## config.mk

```make
export PLATFORM = asap7
export DESIGN_NAME = operand_sel_pipe
export DESIGN_NICKNAME = d
export VERILOG_FILES = /design/src/rtl/operand_sel_pipe.sv
export SDC_FILE = /design/constraint.sdc
export NUM_CORES = 1
export LEC_CHECK = 0
export ABC_CLOCK_PERIOD_IN_PS = 253
export BUFFER_PORTS_ARGS = -buffer_cell BUFx2_ASAP7_75t_R
export CELL_PAD_IN_SITES_DETAIL_PLACEMENT = 1
export CELL_PAD_IN_SITES_GLOBAL_PLACEMENT = 1
export CORE_MARGIN = 1
export CORE_UTILIZATION = 25
export CORNER = TC
export CTS_CLUSTER_SIZE = 28
export DETAILED_ROUTE_END_ITERATION = 10
export PLACE_DENSITY_LB_ADDON = 0.25
export SLEW_MARGIN = 10
export SYNTH_ARGS = -nofsm -noshare
export SYNTH_HDL_FRONTEND = slang
export SYNTH_SLANG_ARGS = --single-unit
```

## constraint.sdc

```tcl
# times in ps, capacitances in fF
create_clock -name clk -period 253 [get_ports clk]
set_clock_uncertainty 5 [all_clocks]
set_input_delay 37.95 -clock clk [delete_from_list [all_inputs] [get_ports clk]]
set_output_delay 37.95 -clock clk [all_outputs]
set_load 5 [all_outputs]
```

## src/rtl/operand_sel_pipe.sv

```systemverilog
// operand_sel_pipe: N-channel registered operand selector with valid/ready
// handshaking, direct or round-robin channel choice, and out-of-range select
// detection.
//
// Handshake: an item moves on a port in every cycle where both valid and
// ready are high. Valid never waits on ready. Ready may depend combinationally
// on valid, so in_ready follows in_valid and out_ready within the cycle.
module operand_sel_pipe #(
  parameter int WIDTH  = 5,
  parameter int NUM_IN = 2,
  parameter int SEL_W  = 1
) (
  input  logic                    clk,
  input  logic                    rst_n,
  input  logic [NUM_IN*WIDTH-1:0] in_data,
  input  logic [NUM_IN-1:0]       in_valid,
  output logic [NUM_IN-1:0]       in_ready,
  input  logic                    mode,
  input  logic [SEL_W-1:0]        sel,
  output logic [WIDTH-1:0]        out_data,
  output logic                    out_valid,
  input  logic                    out_ready,
  output logic [SEL_W-1:0]        out_chan,
  output logic                    sel_err
);

  // Round-robin start pointer; always holds a channel index below NUM_IN.
  logic [SEL_W-1:0] ptr;

  logic             load_en;
  logic             found;
  logic             xfer;
  logic [SEL_W-1:0] gnt_chan;
  logic [WIDTH-1:0] gnt_data;
  int               rr_idx;

  // The output register can take an item when empty or draining this cycle.
  assign load_en = !out_valid || out_ready;

  // Choose the candidate channel: sel in direct mode, first valid from ptr
  // in round-robin mode. An out-of-range sel matches no channel.
  always_comb begin
    found    = 1'b0;
    gnt_chan = '0;
    gnt_data = '0;
    rr_idx   = 0;
    if (!mode) begin
      for (int i = 0; i < NUM_IN; i++) begin
        if (int'(sel) == i && in_valid[i]) begin
          found    = 1'b1;
          gnt_chan = SEL_W'(i);
          gnt_data = in_data[i*WIDTH +: WIDTH];
        end
      end
    end else begin
      for (int k = 0; k < NUM_IN; k++) begin
        rr_idx = int'(ptr) + k;
        if (rr_idx >= NUM_IN) rr_idx = rr_idx - NUM_IN;
        for (int i = 0; i < NUM_IN; i++) begin
          if (!found && i == rr_idx && in_valid[i]) begin
            found    = 1'b1;
            gnt_chan = SEL_W'(i);
            gnt_data = in_data[i*WIDTH +: WIDTH];
          end
        end
      end
    end
  end

  // Grant is one-hot (or zero) and gated by output register availability.
  assign xfer = found && load_en;

  always_comb begin
    in_ready = '0;
    for (int i = 0; i < NUM_IN; i++) begin
      in_ready[i] = xfer && (gnt_chan == SEL_W'(i));
    end
  end

  // Output register: load on transfer, empty on drain, hold on stall.
  always_ff @(posedge clk or negedge rst_n) begin
    if (!rst_n) begin
      out_data  <= '0;
      out_chan  <= '0;
      out_valid <= 1'b0;
    end else if (xfer) begin
      out_data  <= gnt_data;
      out_chan  <= gnt_chan;
      out_valid <= 1'b1;
    end else if (out_ready) begin
      out_valid <= 1'b0;
    end
  end

  // Round-robin pointer moves past the granted channel, only in mode 1.
  always_ff @(posedge clk or negedge rst_n) begin
    if (!rst_n) begin
      ptr <= '0;
    end else if (xfer && mode) begin
      ptr <= (int'(gnt_chan) == NUM_IN - 1) ? '0 : gnt_chan + SEL_W'(1);
    end
  end

  // Flag a direct-mode select that names no channel, every cycle.
  always_ff @(posedge clk or negedge rst_n) begin
    if (!rst_n) begin
      sel_err <= 1'b0;
    end else begin
      sel_err <= !mode && (int'(sel) >= NUM_IN);
    end
  end

endmodule

```

## asap7_excerpts/config.mk

```make
# Some lines of asap7/config.mk
# The design's config.mk overrides what is set with ?=.
export DONT_USE_CELLS          = *x1p*_ASAP7* *xp*_ASAP7*
export DONT_USE_CELLS          += SDF* ICG*
export PLACE_DENSITY ?= 0.60
export MIN_ROUTING_LAYER       ?= M2
export MIN_CLK_ROUTING_LAYER   ?= M4
export MAX_ROUTING_LAYER       ?= M7
```

## asap7_excerpts/tech.lef

```lef
# Some lines of asap7/lef/asap7_tech_1x_201209.lef
LAYER M2
  TYPE ROUTING ;
  DIRECTION HORIZONTAL ;
  WIDTH 0.018 ;
  PITCH 0.045 0.036 ;
END M2
LAYER M3
  TYPE ROUTING ;
  DIRECTION VERTICAL ;
  PITCH 0.036 ;
  WIDTH 0.018 ;
END M3
LAYER M4
  TYPE ROUTING ;
  DIRECTION HORIZONTAL ;
  PITCH 0.048 ;
  WIDTH 0.024 ;
END M4
LAYER M5
  TYPE ROUTING ;
  DIRECTION VERTICAL ;
  PITCH 0.048 ;
  WIDTH 0.024 ;
END M5
LAYER M6
  TYPE ROUTING ;
  DIRECTION HORIZONTAL ;
  PITCH 0.064 ;
  WIDTH 0.032 ;
END M6
LAYER M7
  TYPE ROUTING ;
  DIRECTION VERTICAL ;
  PITCH 0.064 ;
  WIDTH 0.032 ;
  TYPE ROUTING ;
  DIRECTION VERTICAL ;
END M7
# Some lines of asap7/lef/asap7sc7p5t_28_R_1x_220121a.lef
SITE asap7sc7p5t
  CLASS CORE ;
  SIZE 0.054 BY 0.270 ;
END asap7sc7p5t
```

## asap7_excerpts/setRC.tcl

```tcl
# Some lines of asap7/setRC.tcl
# kohm/um and fF/um, for estimates until the routed wires are extracted.
set_layer_rc -layer M2 -resistance 4.62311E-02 -capacitance 1.84542E-01
set_layer_rc -layer M3 -resistance 3.63251E-02 -capacitance 1.53955E-01
set_layer_rc -layer M4 -resistance 2.03083E-02 -capacitance 1.89434E-01
set_layer_rc -layer M5 -resistance 1.93005E-02 -capacitance 1.71593E-01
set_layer_rc -layer M6 -resistance 1.18619E-02 -capacitance 1.76146E-01
set_layer_rc -layer M7 -resistance 1.25311E-02 -capacitance 1.47030E-01
set_wire_rc -signal -resistance 3.23151E-02 -capacitance 1.73323E-01
set_wire_rc -clock -resistance 5.13971E-02 -capacitance 1.44549E-01
```

## asap7_excerpts/cells.lib

```liberty
/* Parts of the Liberty data used for synthesis and timing (excerpt, values as in the source). It
   holds, for a selection of cell families, the type with the most instances after synthesis of run
   1. Some cells of the worst setup path after layout of run 1 are included. Some of that path's
   arcs have their delay table, in full. Further tables are examples, with their first few index
   points only. Units and nominal conditions, the same in each file, are given once. Everything else
   is left out. */
/* asap7/lib/NLDM/asap7sc7p5t_AO_RVT_TT_nldm_211120.lib.gz */
library (asap7sc7p5t_AO_RVT_TT_nldm_211120) {
  delay_model : table_lookup;
  capacitive_load_unit (1,ff);
  leakage_power_unit : "1pW";
  time_unit : "1ps";
  voltage_unit : "1V";
  input_threshold_pct_fall : 50;
  input_threshold_pct_rise : 50;
  nom_temperature : 25;
  nom_voltage : 0.7;
  output_threshold_pct_fall : 50;
  output_threshold_pct_rise : 50;
  slew_lower_threshold_pct_fall : 10;
  slew_lower_threshold_pct_rise : 10;
  slew_upper_threshold_pct_fall : 90;
  slew_upper_threshold_pct_rise : 90;
  operating_conditions (PVT_0P7V_25C) {
    process : 1;
    temperature : 25;
    voltage : 0.7;
  }
  power_lut_template (power_template_7x7_x1) {
    variable_1 : input_transition_time;
    variable_2 : total_output_net_capacitance;
  }
  cell (AO22x1_ASAP7_75t_R) {
    area : 0.13122;
    leakage_power () {
      value : 109.675;
    }
    pin (Y) {
      direction : output;
      function : "(A1 * A2) + (B1 * B2)";
      max_capacitance : 46.08;
      internal_power () {
        related_pin : "B2";
        when : "(!A1 * !A2 * B1)";
        rise_power (power_template_7x7_x1) {
          index_1 ("5, 10, 20");
          index_2 ("0.72, 1.44");
          values ( \
            "0.103749, 0.108001", \
            "0.10092, 0.104738", \
            "0.0961387, 0.0986518" \
          );
        }
      }
    }
    pin (A1) {
      direction : input;
      capacitance : 0.373286;
    }
    pin (A2) {
      direction : input;
      capacitance : 0.408576;
    }
    pin (B1) {
      direction : input;
      capacitance : 0.396932;
    }
    pin (B2) {
      direction : input;
      capacitance : 0.423442;
    }
  }
}
/* asap7/lib/NLDM/asap7sc7p5t_INVBUF_RVT_TT_nldm_220122.lib.gz */
library (asap7sc7p5t_INVBUF_RVT_TT_nldm_211120) {
  lu_table_template (delay_template_7x7_x1) {
    variable_1 : input_net_transition;
    variable_2 : total_output_net_capacitance;
  }
  cell (BUFx6f_ASAP7_75t_R) {
    area : 0.1458;
    pin (Y) {
      direction : output;
      function : "A";
      max_capacitance : 184.32;
      timing () {
        related_pin : "A";
        timing_sense : positive_unate;
        timing_type : combinational;
        cell_fall (delay_template_7x7_x1) {
          index_1 ("5, 10, 20, 40, 80, 160, 320");
          index_2 ("2.88, 5.76, 11.52, 23.04, 46.08, 92.16, 184.32");
          values ( \
            "15.8558, 18.1043, 21.8641, 28.5753, 41.4033, 66.7055, 117.228", \
            "17.6858, 19.9362, 23.7036, 30.4251, 43.2495, 68.5685, 119.083", \
            "21.2604, 23.4789, 27.2467, 33.9522, 46.7578, 72.028, 122.543", \
            "27.2737, 29.6023, 33.501, 40.2615, 53.0502, 78.4474, 128.971", \
            "35.5785, 38.1133, 42.1747, 49.1103, 61.9839, 87.2891, 137.748", \
            "46.8189, 49.6562, 54.0969, 61.3466, 74.2953, 99.6163, 150.213", \
            "62.2754, 65.5446, 70.569, 78.3292, 91.6669, 116.761, 167" \
          );
        }
      }
    }
    pin (A) {
      direction : input;
      capacitance : 1.20287;
    }
  }
  cell (INVx1_ASAP7_75t_R) {
    area : 0.04374;
    leakage_power () {
      value : 51.1588;
    }
    pin (Y) {
      direction : output;
      function : "!A";
      max_capacitance : 46.08;
    }
    pin (A) {
      direction : input;
      capacitance : 0.619928;
    }
  }
}
/* asap7/lib/NLDM/asap7sc7p5t_OA_RVT_TT_nldm_211120.lib.gz */
library (asap7sc7p5t_OA_RVT_TT_nldm_211120) {
  cell (OA21x2_ASAP7_75t_R) {
    area : 0.10206;
    leakage_power () {
      value : 177.822;
    }
    pin (Y) {
      direction : output;
      function : "(A1 * B) + (A2 * B)";
      max_capacitance : 92.16;
    }
    pin (A1) {
      direction : input;
      capacitance : 0.554684;
    }
    pin (A2) {
      direction : input;
      capacitance : 0.584891;
    }
    pin (B) {
      direction : input;
      capacitance : 0.572654;
    }
  }
}
/* asap7/lib/NLDM/asap7sc7p5t_SEQ_RVT_TT_nldm_220123.lib */
library (asap7sc7p5t_SEQ_RVT_TT_nldm_220123) {
  power_lut_template (passive_power_template_7x1) {
    variable_1 : input_transition_time;
  }
  cell (DFFASRHQNx1_ASAP7_75t_R) {
    area : 0.37908;
    leakage_power () {
      value : 288.555;
    }
    pin (QN) {
      direction : output;
      function : "IQN";
      max_capacitance : 46.08;
    }
    pin (CLK) {
      direction : input;
      capacitance : 0.462899;
      internal_power () {
        when : "(!D * !RESETN * !SETN * !QN)";
        rise_power (passive_power_template_7x1) {
          index_1 ("5, 10");
          values ( \
            "0.267014, 0.264108" \
          );
        }
      }
    }
    pin (D) {
      direction : input;
      capacitance : 0.561679;
    }
    pin (RESETN) {
      direction : input;
      capacitance : 0.73979;
    }
    pin (SETN) {
      direction : input;
      capacitance : 1.07945;
    }
    ff (IQN,IQNN) {
      clear : "!SETN";
      clocked_on : "CLK";
      next_state : "!D";
      preset : "!RESETN";
    }
  }
}
/* asap7/lib/NLDM/asap7sc7p5t_SIMPLE_RVT_TT_nldm_211120.lib.gz */
library (asap7sc7p5t_SIMPLE_RVT_TT_nldm_211120) {
  lu_table_template (delay_template_7x7_x1) {
    variable_1 : input_net_transition;
    variable_2 : total_output_net_capacitance;
  }
  cell (AND2x2_ASAP7_75t_R) {
    area : 0.08748;
    leakage_power () {
      value : 149.786;
    }
    pin (Y) {
      direction : output;
      function : "(A * B)";
      max_capacitance : 92.16;
    }
    pin (A) {
      direction : input;
      capacitance : 0.483326;
    }
    pin (B) {
      direction : input;
      capacitance : 0.526322;
    }
  }
  cell (NAND3x1_ASAP7_75t_R) {
    area : 0.16038;
    pin (Y) {
      direction : output;
      function : "(!A) + (!B) + (!C)";
      max_capacitance : 46.08;
      timing () {
        related_pin : "A";
        timing_sense : negative_unate;
        timing_type : combinational;
        cell_fall (delay_template_7x7_x1) {
          index_1 ("5, 10, 20, 40, 80, 160, 320");
          index_2 ("0.72, 1.44, 2.88, 5.76, 11.52, 23.04, 46.08");
          values ( \
            "7.00636, 9.10444, 13.1814, 21.2321, 37.3035, 69.4216, 133.634", \
            "8.51117, 10.5822, 14.6369, 22.7354, 38.8542, 70.974, 135.207", \
            "10.548, 13.2876, 17.7969, 25.8329, 41.9126, 73.9065, 138.127", \
            "13.0771, 16.8545, 22.8364, 32.2364, 48.2353, 80.3468, 144.316", \
            "15.7842, 20.8201, 29.0211, 41.6064, 60.9784, 93.1158, 156.771", \
            "18.0576, 25.0637, 36.195, 53.3133, 79.241, 117.729, 181.637", \
            "19.0048, 28.351, 43.2832, 66.4655, 101.282, 153.941, 232.671" \
          );
        }
      }
    }
    pin (A) {
      direction : input;
      capacitance : 1.29358;
    }
    pin (B) {
      direction : input;
      capacitance : 1.26033;
    }
    pin (C) {
      direction : input;
      capacitance : 1.208;
    }
  }
}
```

# Word-level counts from Yosys, hierarchy flattened
# Index checks and enable logic that the tools add are counted.
# classes
n_bitwise,2
add_sub_neg,4
mux,29
n_eq_ne,2
n_reduce_logical,21
n_lt_le_gt_ge,2
# op_table
cell,n
$mux 32,4
$eq 2x32->1 const A,2
$logic_not 32->1,2
$mux 5,7
$mux 1,18
$logic_and 1x1->1,13
$logic_not 1->1,4
$sub 1x2->3 const B,1
$sub 2x2->3 const B,1
$add 1x1->2 const B,1
$ge 1x2->1 const B,1
$ge 2x2->1 const B,1
$not 1->1,2
$reduce_bool 2->1,1
$add 1x1->1 const B,1
$logic_or 1x1->1,1
# totals
register_bits,8
out_inout_bits,10
input_bits,17

# Longest topological paths before layout
# Gate-level depths: netlist of run 1.
# logic_depth
depth_word,24
depth_mapped,4
depth_no_buf,4

# Worst setup path after synthesis of run 1
# OpenSTA, ideal clock, no wires.
# synth_path
path_kind,reg2reg
from,register ptr
to,register out_chan
stages_incl_launch_ff,5
n_path_buf,0
synth_period_minus_slack_ps,213.5
slack_ps,39.5
required_ps,229.1
arrival_time_ps,189.6
setup_time_ps,18.9
cell_sequence,DFFASRHQNx1 > NAND3x1 > OA211x2 > AND3x2 > AO21x2
# synth_via
elab_chain_len,23
# synth_rtl
item,line_no,text
"start, declared",28,logic [SEL_W-1:0] ptr;
"start signal, assigned",100,ptr <= (int'(gnt_chan) == NUM_IN - 1) ? '0 : gnt_chan + SEL_W'(1);
$sub 1x2->3 / $ge 1x2->1 (equally long branches),58,if (rr_idx >= NUM_IN) rr_idx = rr_idx - NUM_IN;
$mux 32,58,
$mux 32,47,if (!mode) begin
$logic_not 32->1,60,if (!found && i == rr_idx && in_valid[i]) begin
$logic_and 1x1->1,60,
$mux 1,60,
$mux 1,47,
$logic_not 1->1,60,
[... 5 more ...],--,
$logic_and 1x1->1 (2 in series),60,
$mux 1,60,
$mux 1,47,
$logic_not 1->1,60,
$logic_and 1x1->1 (2 in series),60,
$mux 1,60,
$mux 1,47,
$logic_and 1x1->1,71,assign xfer = found && load_en;
"end signal, assigned",88,out_chan <= gnt_chan;
"end, declared",23,"output logic [SEL_W-1:0] out_chan,"
# Parallel ways exist; a longest one is shown, timed or not. The select of a mux whose other input is x is not followed.
# A chain may end at the register's enable or synchronous reset.

# Worst setup path in the final report of run 1
# layout_path
from,register ptr
to,output in_ready[1]
# layout_via
elab_chain_len,24
# layout_rtl
item,line_no,text
$sub 1x2->3 / $ge 1x2->1 (equally long branches),58,
$mux 32,58,
$mux 32,47,
$logic_not 32->1,60,
$logic_and 1x1->1,60,
$mux 1,60,
$mux 1,47,
$logic_not 1->1,60,
[... 7 more ...],--,
$mux 1,60,
$mux 1,47,
$logic_not 1->1,60,
$logic_and 1x1->1 (2 in series),60,
$mux 1,60,
$mux 1,47,
$logic_and 1x1->1,71,
$logic_and 1x1->1 *,76,in_ready[i] = xfer && (gnt_chan == SEL_W'(i));
"end, declared",17,"output logic [NUM_IN-1:0] in_ready,"
# Mark *: on every way between the ends. The rest lies on a longest branch, timed or not. The select of a mux whose other input is x is not followed.

# Cells and area after synthesis of run 1, for the excerpt's cell types
# synth_cell_usage
cell_type,n,area_um2
INVx1,12,0.525
DFFASRHQNx1,8,3.033
AO22x1,6,0.787
OA21x2,5,0.510
AND2x2,3,0.262
NAND3x1,1,0.160
types not in the excerpt (14),19,1.997
total,54,7.275

# Worst setup path after layout of run 1, arc by arc
# Extracted parasitics: loads include the wires, and delays are computed at the effective capacitance, not at the whole load.
# layout_launch
path_kind,reg2out
launch_clock_arrival_ps,37.3
# layout_path_arcs
cell_type,pins,edge_in_out,input_wire_delay_ps,input_slew_ps,fanout,load_cap_fF,cell_delay_ps,out_arrival_ps
DFFASRHQNx1,CLK->QN,rise->rise,0.0,15.8,2,2.00,63.4,100.7
NAND3x1,A->Y,rise->fall,0.1,31.8,2,1.05,13.6,114.4
OA211x2,B->Y,fall->fall,0.1,16.8,4,3.99,45.5,159.9
AND3x4,B->Y,fall->fall,0.3,24.8,2,1.98,31.5,191.8
BUFx6f,A->Y,fall->fall,0.2,10.4,1,5.17,19.4,211.4
# layout_path_end
arrival_time_ps,211.8
required_ps,210.0
slack_ps,-1.7

==> results of run 1 <==
timing repair:
item                       4_1_cts  5_1_grt
hold endpoints to repair         8        0
setup buffers                    4        2
setup endpoints to repair        2        2
pin swaps                        3        5
resized for setup                6        0
hold buffers                     1        0
layer usage:
| layer | vias to the layer above | routed length (um) |
|---|---|---|
| M2 | 316 | 69 |
| M1 | 258 | - |
| M6 | 0 | 0 |
| M7 | - | 0 |
| M5 | 0 | 15 |
| M4 | 13 | 19 |
| M3 | 34 | 73 |
registers in the layout, summed over array words and instances, names as in the netlist:
name       count
out_data       5
out_valid      1
ptr            1
out_chan       1
power by group through the flow:
stage / clock [uW] / combinational (uW) / sequential [uW]
after floorplan: 0 / 41.2 / 45.9
after global placement: 0 / 57.9 / 46.1
after detailed placement: 0 / 58.3 / 46.2
after CTS: 26.3 / 64.4 / 44.7
after global routing: 27.9 / 67.8 / 44.8
final: 24.9 / 64.7 / 44.7
worst paths after layout:
path / from / to / cells after the start / slack [ps]
worst max-delay path: ptr / in_ready[1] / 4 / -2
worst min-delay path: rst_n / out_data[2] / 2 / 7
worst max register to register: ptr / out_data[4] / 5 / 43
worst min register to register: out_chan / out_chan / 2 / 68
max in group asynchronous: rst_n / ptr / 2 / 223
min in group clk: out_ready / out_valid / 3 / 23
cells by family (layout without fill, tap and decap cells):
kind of cell	Yosys count	after routing	synth area share
AOI/OAI and AO/OA	22	22	0.361
buffers and inverters	13	48	0.0822
DFF	8	8	0.417
other	2	9	0.0120
and+or+nand+nor	9	9	0.128
per-stage QoR:
step / worst slack (ps) / area [um2]
2_1_floorplan: 39.5 / 7.58
3_3_place_gp: 20.3 / 10.5
3_5_place_dp: 16.8 / 10.5
4_1_cts: -5.60 / 11.4
5_1_grt: -9.38 / 11.6
6_report: -1.75 / 11.6
synthesized netlist by cell type (all sizes together):
library cell,count,area share
NAND3,1,0.022
AND2,3,0.036
AO211,1,0.032
AND3,1,0.014
NOR2,1,0.012
OR2,2,0.024
INV,12,0.072
TIELO,1,0.0060
AO21,6,0.074
DFFASRHQN,8,0.42
TIEHI,1,0.0060
AOI221,1,0.028
AO22,6,0.11
OA21,5,0.070
OA211,1,0.016
BUF,1,0.010
AOI21,1,0.016
AO32,1,0.016
NAND2,1,0.020
cells in the final DEF (no fill, tap or decap):
master / n
BUFx2: 27
INVx1: 12
DFFASRHQNx1: 8
TIEHIx1: 8
BUFx3: 8
AO22x1: 6
AO21x1: 5
OA21x2: 5
AND2x2: 2
OR2x2: 2
AO211x2: 1
AND2x4: 1
NAND2x2: 1
NAND3x1: 1
OA211x2: 1
NOR2x1: 1
AND3x4: 1
AO21x2: 1
AO32x1: 1
AOI21x1: 1
AOI221x1: 1
TIELOx1: 1
BUFx6f: 1
area by class of cell:
cell class	instances	area, um2
Fill cell	198	15.8
Multi-Input combinational cell	31	3.72
Sequential cell	8	3.03
Timing Repair Buffer	33	2.60
Tap cell	38	1.11
Inverter	12	0.525
Tie cell	9	0.394
Clock buffer	3	0.219
==> results.cfg, run 1 <==
[worst_setup_path]
arrival_ps = 212
worstPathCellList = NAND3x1 > OA211x2 > AND3x4 > BUFx6f
cpPeakStageDelay_ps = 63
critPathCaptureType = output pin
critPathKind = reg -> out
cp-start-kind = flip-flop
cp_top_family = flip-flops
required_ps = 210
cp_num_buf_inv = 1
worstPathMaxFanout = 4
cp_slowest_cell = DFFASRHQNx1

[drt]
post_drt_wl_per_cell_um = 1.33
via_count = 621
viasPerCell = 4.63
drtPass1Iterations = 2
drt_iter0_markers = 19
route.detailed.drc = 0
routed_wl_um = 178
drtAntennaViolNets = 0

[power_and_ir_drop]
clkPwrFrac = 0.186
p_sw_uw = 49.9
power_frac_comb = 0.482
switching_share = 0.371
leakagePower_uw = 0.00753
power_uw = 134
power.density_nw_per_um2 = 11600
ir_drop_mv = 3.97
p_int_uw = 84.5
seq_power_share = 0.333

[die]
fp.dieH_um = 7.39
io_pins = 27
chipWidth_um = 7.39
initial_core_util = 0.265
dieArea_um2 = 54.7
fp.coreArea_um2 = 27.4
rows = 19

[clocking]
clk_root_buffer_cell = BUFx2
clk_path_buf_depth = 2
cts_tree = done
htree_levels = 1
clock-sinks = 8
cts_buffers = 3
clock_latency_ps = 37
path_clk_slew_ps = 16

[sta]
setup_viol = 1
worst_slack_ps = -1.75
period_share = 1.01
max_slew_margin = 0.857
max_slew.worst_pin.slew_ps = 45.8
max_freq_mhz = 3930
fin_hold_ws_ps = 7.42
rsz0062_at_grt = yes
fin_tns_setup_ps = -1.75
hold_viol_final = 0
layout_min_cycle_time_ps = 255
final_max_slew_viol_count = 0

[synth]
syn_inst = 54
netlist_area_um2 = 7.28
ys_ff_latch = 8
synth.distinct_cells = 20
syn_area_per_cell_um2 = 0.135
seq_area_frac_synth = 0.417
yosys_warnings = 1

[layout]
fin_cells = 134
final_util = 0.423
area_delta_synth_final_pct = 59.3
layout.nets = 115
num_antenna_cells = 0
layout-drive-gt1-share = 0.531

[global_route]
grtUsagem3 = 0.0827
use_m4 = 0.0215
grt_pass1_wl_um = 287
grt_max_degree = 9
gr-max-usage-layer = M2
grt-ovfl-total = 0
use_m2 = 0.0873
grt_pass1_vias = 661
grt.total_usage = 0.0453

[min_path]
hold_path_class = in -> async

[placement]
routabilityCongestion = 0.466
dp_cells = 124
io_buffers = 25
place_hpwl_um = 145

[outcome]
outcome = finished, violations left
violations = setup timing

[run]
cap_violations = 0
Note: power is estimated with default switching activity, not from simulation.
==> run 2, diff against run 1 <==
SKIP_CTS_REPAIR_TIMING = 1   (was not set)
==> run 2 against run 1 <==
Against the previous run:
- final cell count down 0.75%
- critical endpoint unchanged
- global-route usage down 0.056 points
- critical path type unchanged
- design area down 0.75%
- flip-flop and latch count unchanged
- critical path depth did not move
- the flow still finishes with violations (setup timing)
- power is 0.38% lower
- fmax down 0.89%
- die area unchanged
- clock power about the same
- clock-buffer cell count did not move
- largest power group unchanged
==> results.cfg, run 2 (same netlist as run 1, synthesis figures left out) <==
[global_route]
grt_pass1_vias = 644
grt_pass1_wl_um = 282
grt-ovfl-total = 0
grt_max_degree = 9
grt.total_usage = 0.0447

[layout]
largest_reg_flops = 5
num_antenna_cells = 0
fillers = 194
postLayoutCellArea_um2 = 11.5
final_common_cell = BUFx2
final_util = 0.419
layout.nets = 114
layout-drive-gt1-share = 0.526
regMostFlops = out_data
final_cell_mix = BUFx2, INVx1, DFFASRHQNx1, TIEHIx1, BUFx3
fin_cells = 133
area_delta_synth_final_pct = 58.1

[power_and_ir_drop]
power_uw = 134
power.density_nw_per_um2 = 11600
leakagePower_uw = 0.00742
p_int_uw = 83.9
seq_power_share = 0.334
power_frac_comb = 0.479
ir_drop_mv = 3.97
switching_share = 0.373
p_sw_uw = 49.9
clkPwrFrac = 0.187

[clocking]
path_clk_slew_ps = 16
clock-sinks = 8
clock_latency_ps = 37
clk_path_buf_depth = 2
htree_levels = 1
clk_root_buffer_cell = BUFx2
cts_tree = done
cts_buffers = 3

[die]
fp.coreArea_um2 = 27.4
rows = 19
dieArea_um2 = 54.7
io_pins = 27
chipWidth_um = 7.39
initial_core_util = 0.265
fp.dieH_um = 7.39

[drt]
viasPerCell = 4.65
via_count = 619
post_drt_wl_per_cell_um = 1.33
routed_wl_um = 177
drt-m2-wl_um = 71
drtAntennaViolNets = 0
route.detailed.drc = 0
wl_m3_um = 74
drt_iter0_markers = 15
drtPass1Iterations = 2
dr_wl_m4_um = 17
highest_layer = M5

[sta]
worst_slack_ps = -4.02
final_max_slew_viol_count = 0
hold_viol_final = 0
max_freq_mhz = 3890
rsz0062_at_grt = yes
layout_min_cycle_time_ps = 257
period_share = 1.02
max_slew_margin = 0.857
fin_hold_ws_ps = 7.27
max_slew.worst_pin.slew_ps = 45.8
setup_viol = 1

[placement]
place_area_um2 = 10.5
place_hpwl_um = 145
routabilityCongestion = 0.466
dp_cells = 124
io_buffers = 25

[worst_setup_path]
rrSetupSlack_ps = 26
worstPathCellList = NAND3x1 > OA211x2 > AND3x4 > BUFx6f
critPathCaptureType = output pin
required_ps = 210
cp-start-kind = flip-flop
critPathKind = reg -> out
cpPeakStageDelay_ps = 64
arrival_ps = 214
cp_slowest_cell = DFFASRHQNx1
worstPathMaxFanout = 4

[outcome]
violations = setup timing
outcome = finished, violations left

[min_path]
hold_path_class = in -> async

[run]
cap_violations = 0
## run 2: metrics by stage
stage	setup TNS, ps	worst slack [ps]
2_1_floorplan	0	39.5
3_5_place_dp	0	16.8
6_report	-4.02	-4.02
5_1_grt	-14.0	-11.9
3_3_place_gp	0	20.3
4_1_cts	-38.3	-27.9
## run 2: power groups by stage
stage	Sequential, uW	Clock (uW)	Combinational [uW]
finish	44.7	25.1	64.1
detailed placement	46.2	0	58.3
global placement	46.1	0	57.9
CTS	45.4	26.3	58.5
global route	44.9	27.9	67.1
floorplan	45.9	0	41.2
## run 2: worst paths after layout
kind | from | endpoint | cells after the start
setup / recovery | ptr | in_ready[1] | 4
hold / removal | rst_n | out_data[4] | 2
setup reg to reg | ptr | out_data[4] | 6
hold reg to reg | out_chan | out_chan | 2
max in group asynchronous | rst_n | ptr | 2
min in group clk | out_ready | out_valid | 3
## run 2: layout make-up
class                      count  area, um2  share of cell area
tie                            9      0.394              0.0342
sequential                     8       3.03               0.264
inverter                      12      0.525              0.0456
clock buffer                   3      0.219              0.0190
tap                           38       1.11              0.0963
timing repair buffer          32       2.51               0.218
multi-input combinational     31       3.72               0.323
## run 2: critical path: cells and delay by family, from the launching register on
| family | cells | cell delay, ps |
|---|---|---|
| AND/OR/NAND/NOR | 2 | 46 |
| buffers and inverters | 1 | 19 |
| flip-flops | 1 | 64 |
| AO/OA/AOI/OAI | 1 | 47 |
## run 2: layer usage
| layer | vias to the layer above | track usage |
|---|---|---|
| M7 | - | 0 |
| M6 | 0 | 0 |
| M5 | 0 | 0.0343 |
| M4 | 12 | 0.0208 |
| M3 | 31 | 0.0827 |
| M2 | 320 | 0.0852 |
| M1 | 256 | - |
==> run 3, diff against run 2 <==
ABC_CLOCK_PERIOD_IN_PS = 276   (was 253)
clock period = 276 ps   (was 253 ps; I/O delays follow)
==> run 3 against run 2 <==
Against the previous run:
- the flow now finishes without violations
- worst hold slack gained 3.8 ps
- final cell count shrank 2.3%
- clock-buffer cell count is the same
- critical endpoint unchanged
- sequential power shrank 7.8%
- clock power shrank 9.6%
==> results.cfg, run 3 (same netlist as run 1, synthesis figures left out) <==
[outcome]
outcome = complete, no violations

[die]
initial_core_util = 0.265
fp.dieH_um = 7.39
chipWidth_um = 7.39
fp.coreArea_um2 = 27.4
io_pins = 27
rows = 19
dieArea_um2 = 54.7

[worst_setup_path]
cp_slowest_cell = DFFASRHQNx1
cpPeakStageDelay_ps = 67
worstPathMaxFanout = 7
required_ps = 230
critPathCaptureType = output pin
cp-start-kind = flip-flop
worstPathCellList = NAND3x1 > OA211x2 > AND3x2 > BUFx3
cp_top_family = flip-flops
cp_num_buf_inv = 1
arrival_ps = 220
critPathKind = reg -> out

[global_route]
grt-ovfl-total = 0
grt_max_degree = 9
grt.total_usage = 0.0450
grt_pass1_wl_um = 288
grt_pass1_vias = 681

[placement]
routabilityCongestion = 0.474
place_hpwl_um = 149
io_buffers = 25

[drt]
viasPerCell = 4.76
drt-m2-wl_um = 64
via_count = 619
route.detailed.drc = 0
post_drt_wl_per_cell_um = 1.37
drtAntennaViolNets = 0
drt_iter0_markers = 8
routed_wl_um = 178
wl_m3_um = 76
dr_wl_m4_um = 21
drtPass1Iterations = 2

[layout]
multi_input_area_um2 = 3.62
fillers = 200
area_delta_synth_final_pct = 52.1
largest_reg_flops = 5
final_cell_mix = BUFx2, INVx1, DFFASRHQNx1, TIEHIx1, AO22x1
layout-drive-gt1-share = 0.511
regMostFlops = out_data
ff_latch_area_um2 = 3.03
final_common_cell = BUFx2
num_antenna_cells = 0
layout.nets = 111

[sta]
setup_viol = 0
period_share = 0.967
fin_hold_ws_ps = 11.1
max_freq_mhz = 3750
layout_min_cycle_time_ps = 267
final_max_slew_viol_count = 0
max_slew.worst_pin.slew_ps = 49.9
max_slew_margin = 0.844
hold_viol_final = 0
rsz0062_at_grt = no

[power_and_ir_drop]
power_uw = 120
leakagePower_uw = 0.00676
ir_drop_mv = 3.27
power.density_nw_per_um2 = 10900

[clocking]
clk_root_buffer_cell = BUFx2
clock-sinks = 8
path_clk_slew_ps = 16
cts_tree = done
clock_latency_ps = 37
cts_buffers = 3
htree_levels = 1
clk_path_buf_depth = 2

[run]
cap_violations = 0

[min_path]
hold_path_class = in -> async
run 3: changes by cell type in the layout (fill, tap and decap cells not counted):
cell	before	now
BUFx2	27	28
AND3x2	0	1
BUFx6f	1	0
AND3x4	1	0
BUFx3	7	4
run 3: cell type report:
class / instances / share of cell area
multi-input combinational: 31 / 0.327
sequential: 8 / 0.274
timing repair buffer: 29 / 0.196
tap: 38 / 0.100
inverter: 12 / 0.0474
tie: 9 / 0.0356
clock buffer: 3 / 0.0198
run 3: metal layers:
layer	GRT usage	share of wire	vias to the layer above
M1	-	-	250
M2	0.0875	0.36	324
M3	0.0852	0.43	32
M4	0.0192	0.12	13
M5	0.0318	0.090	0
M6	0	0	0
M7	0	0	-
run 3: worst reg2reg max path, stage by stage (launching register included):
cell and delay (ps):
DFFASRHQNx1 67, BUFx3 28, INVx1 10, AOI221x1 28, AO22x1 38, OA21x2 24
run 3: through the flow:
stage | util | TNS, ps | cells | instance area, um2 | setup slack (ps)
after floorplan | - | 0 | 61 | 7.58 | 61.9
after global placement | 0.381 | 0 | 123 | 10.4 | 33.0
after detailed placement | 0.381 | 0 | 123 | 10.4 | 35.7
after CTS | 0.389 | -14.9 | 126 | 10.7 | -9.39
after global routing | 0.404 | 0 | 130 | 11.1 | 1.32
final | 0.404 | 0 | 130 | 11.1 | 9.22
run 3: final timing paths:
path,start,end,cells after the start,slack (ps)
worst max-delay path,ptr,in_ready[1],4,9
worst min-delay path,rst_n,out_data[3],2,11
worst max register to register,ptr,out_data[4],5,73
worst min register to register,out_chan,out_chan,2,68
max in group asynchronous,rst_n,ptr,2,242
min in group clk,out_ready,out_valid,3,27
run 3: power by group:
group | internal (uW) | switching [uW]
Clock | 11.1 | 11.6
Sequential | 38.6 | 2.59
Combinational | 25.3 | 31.1
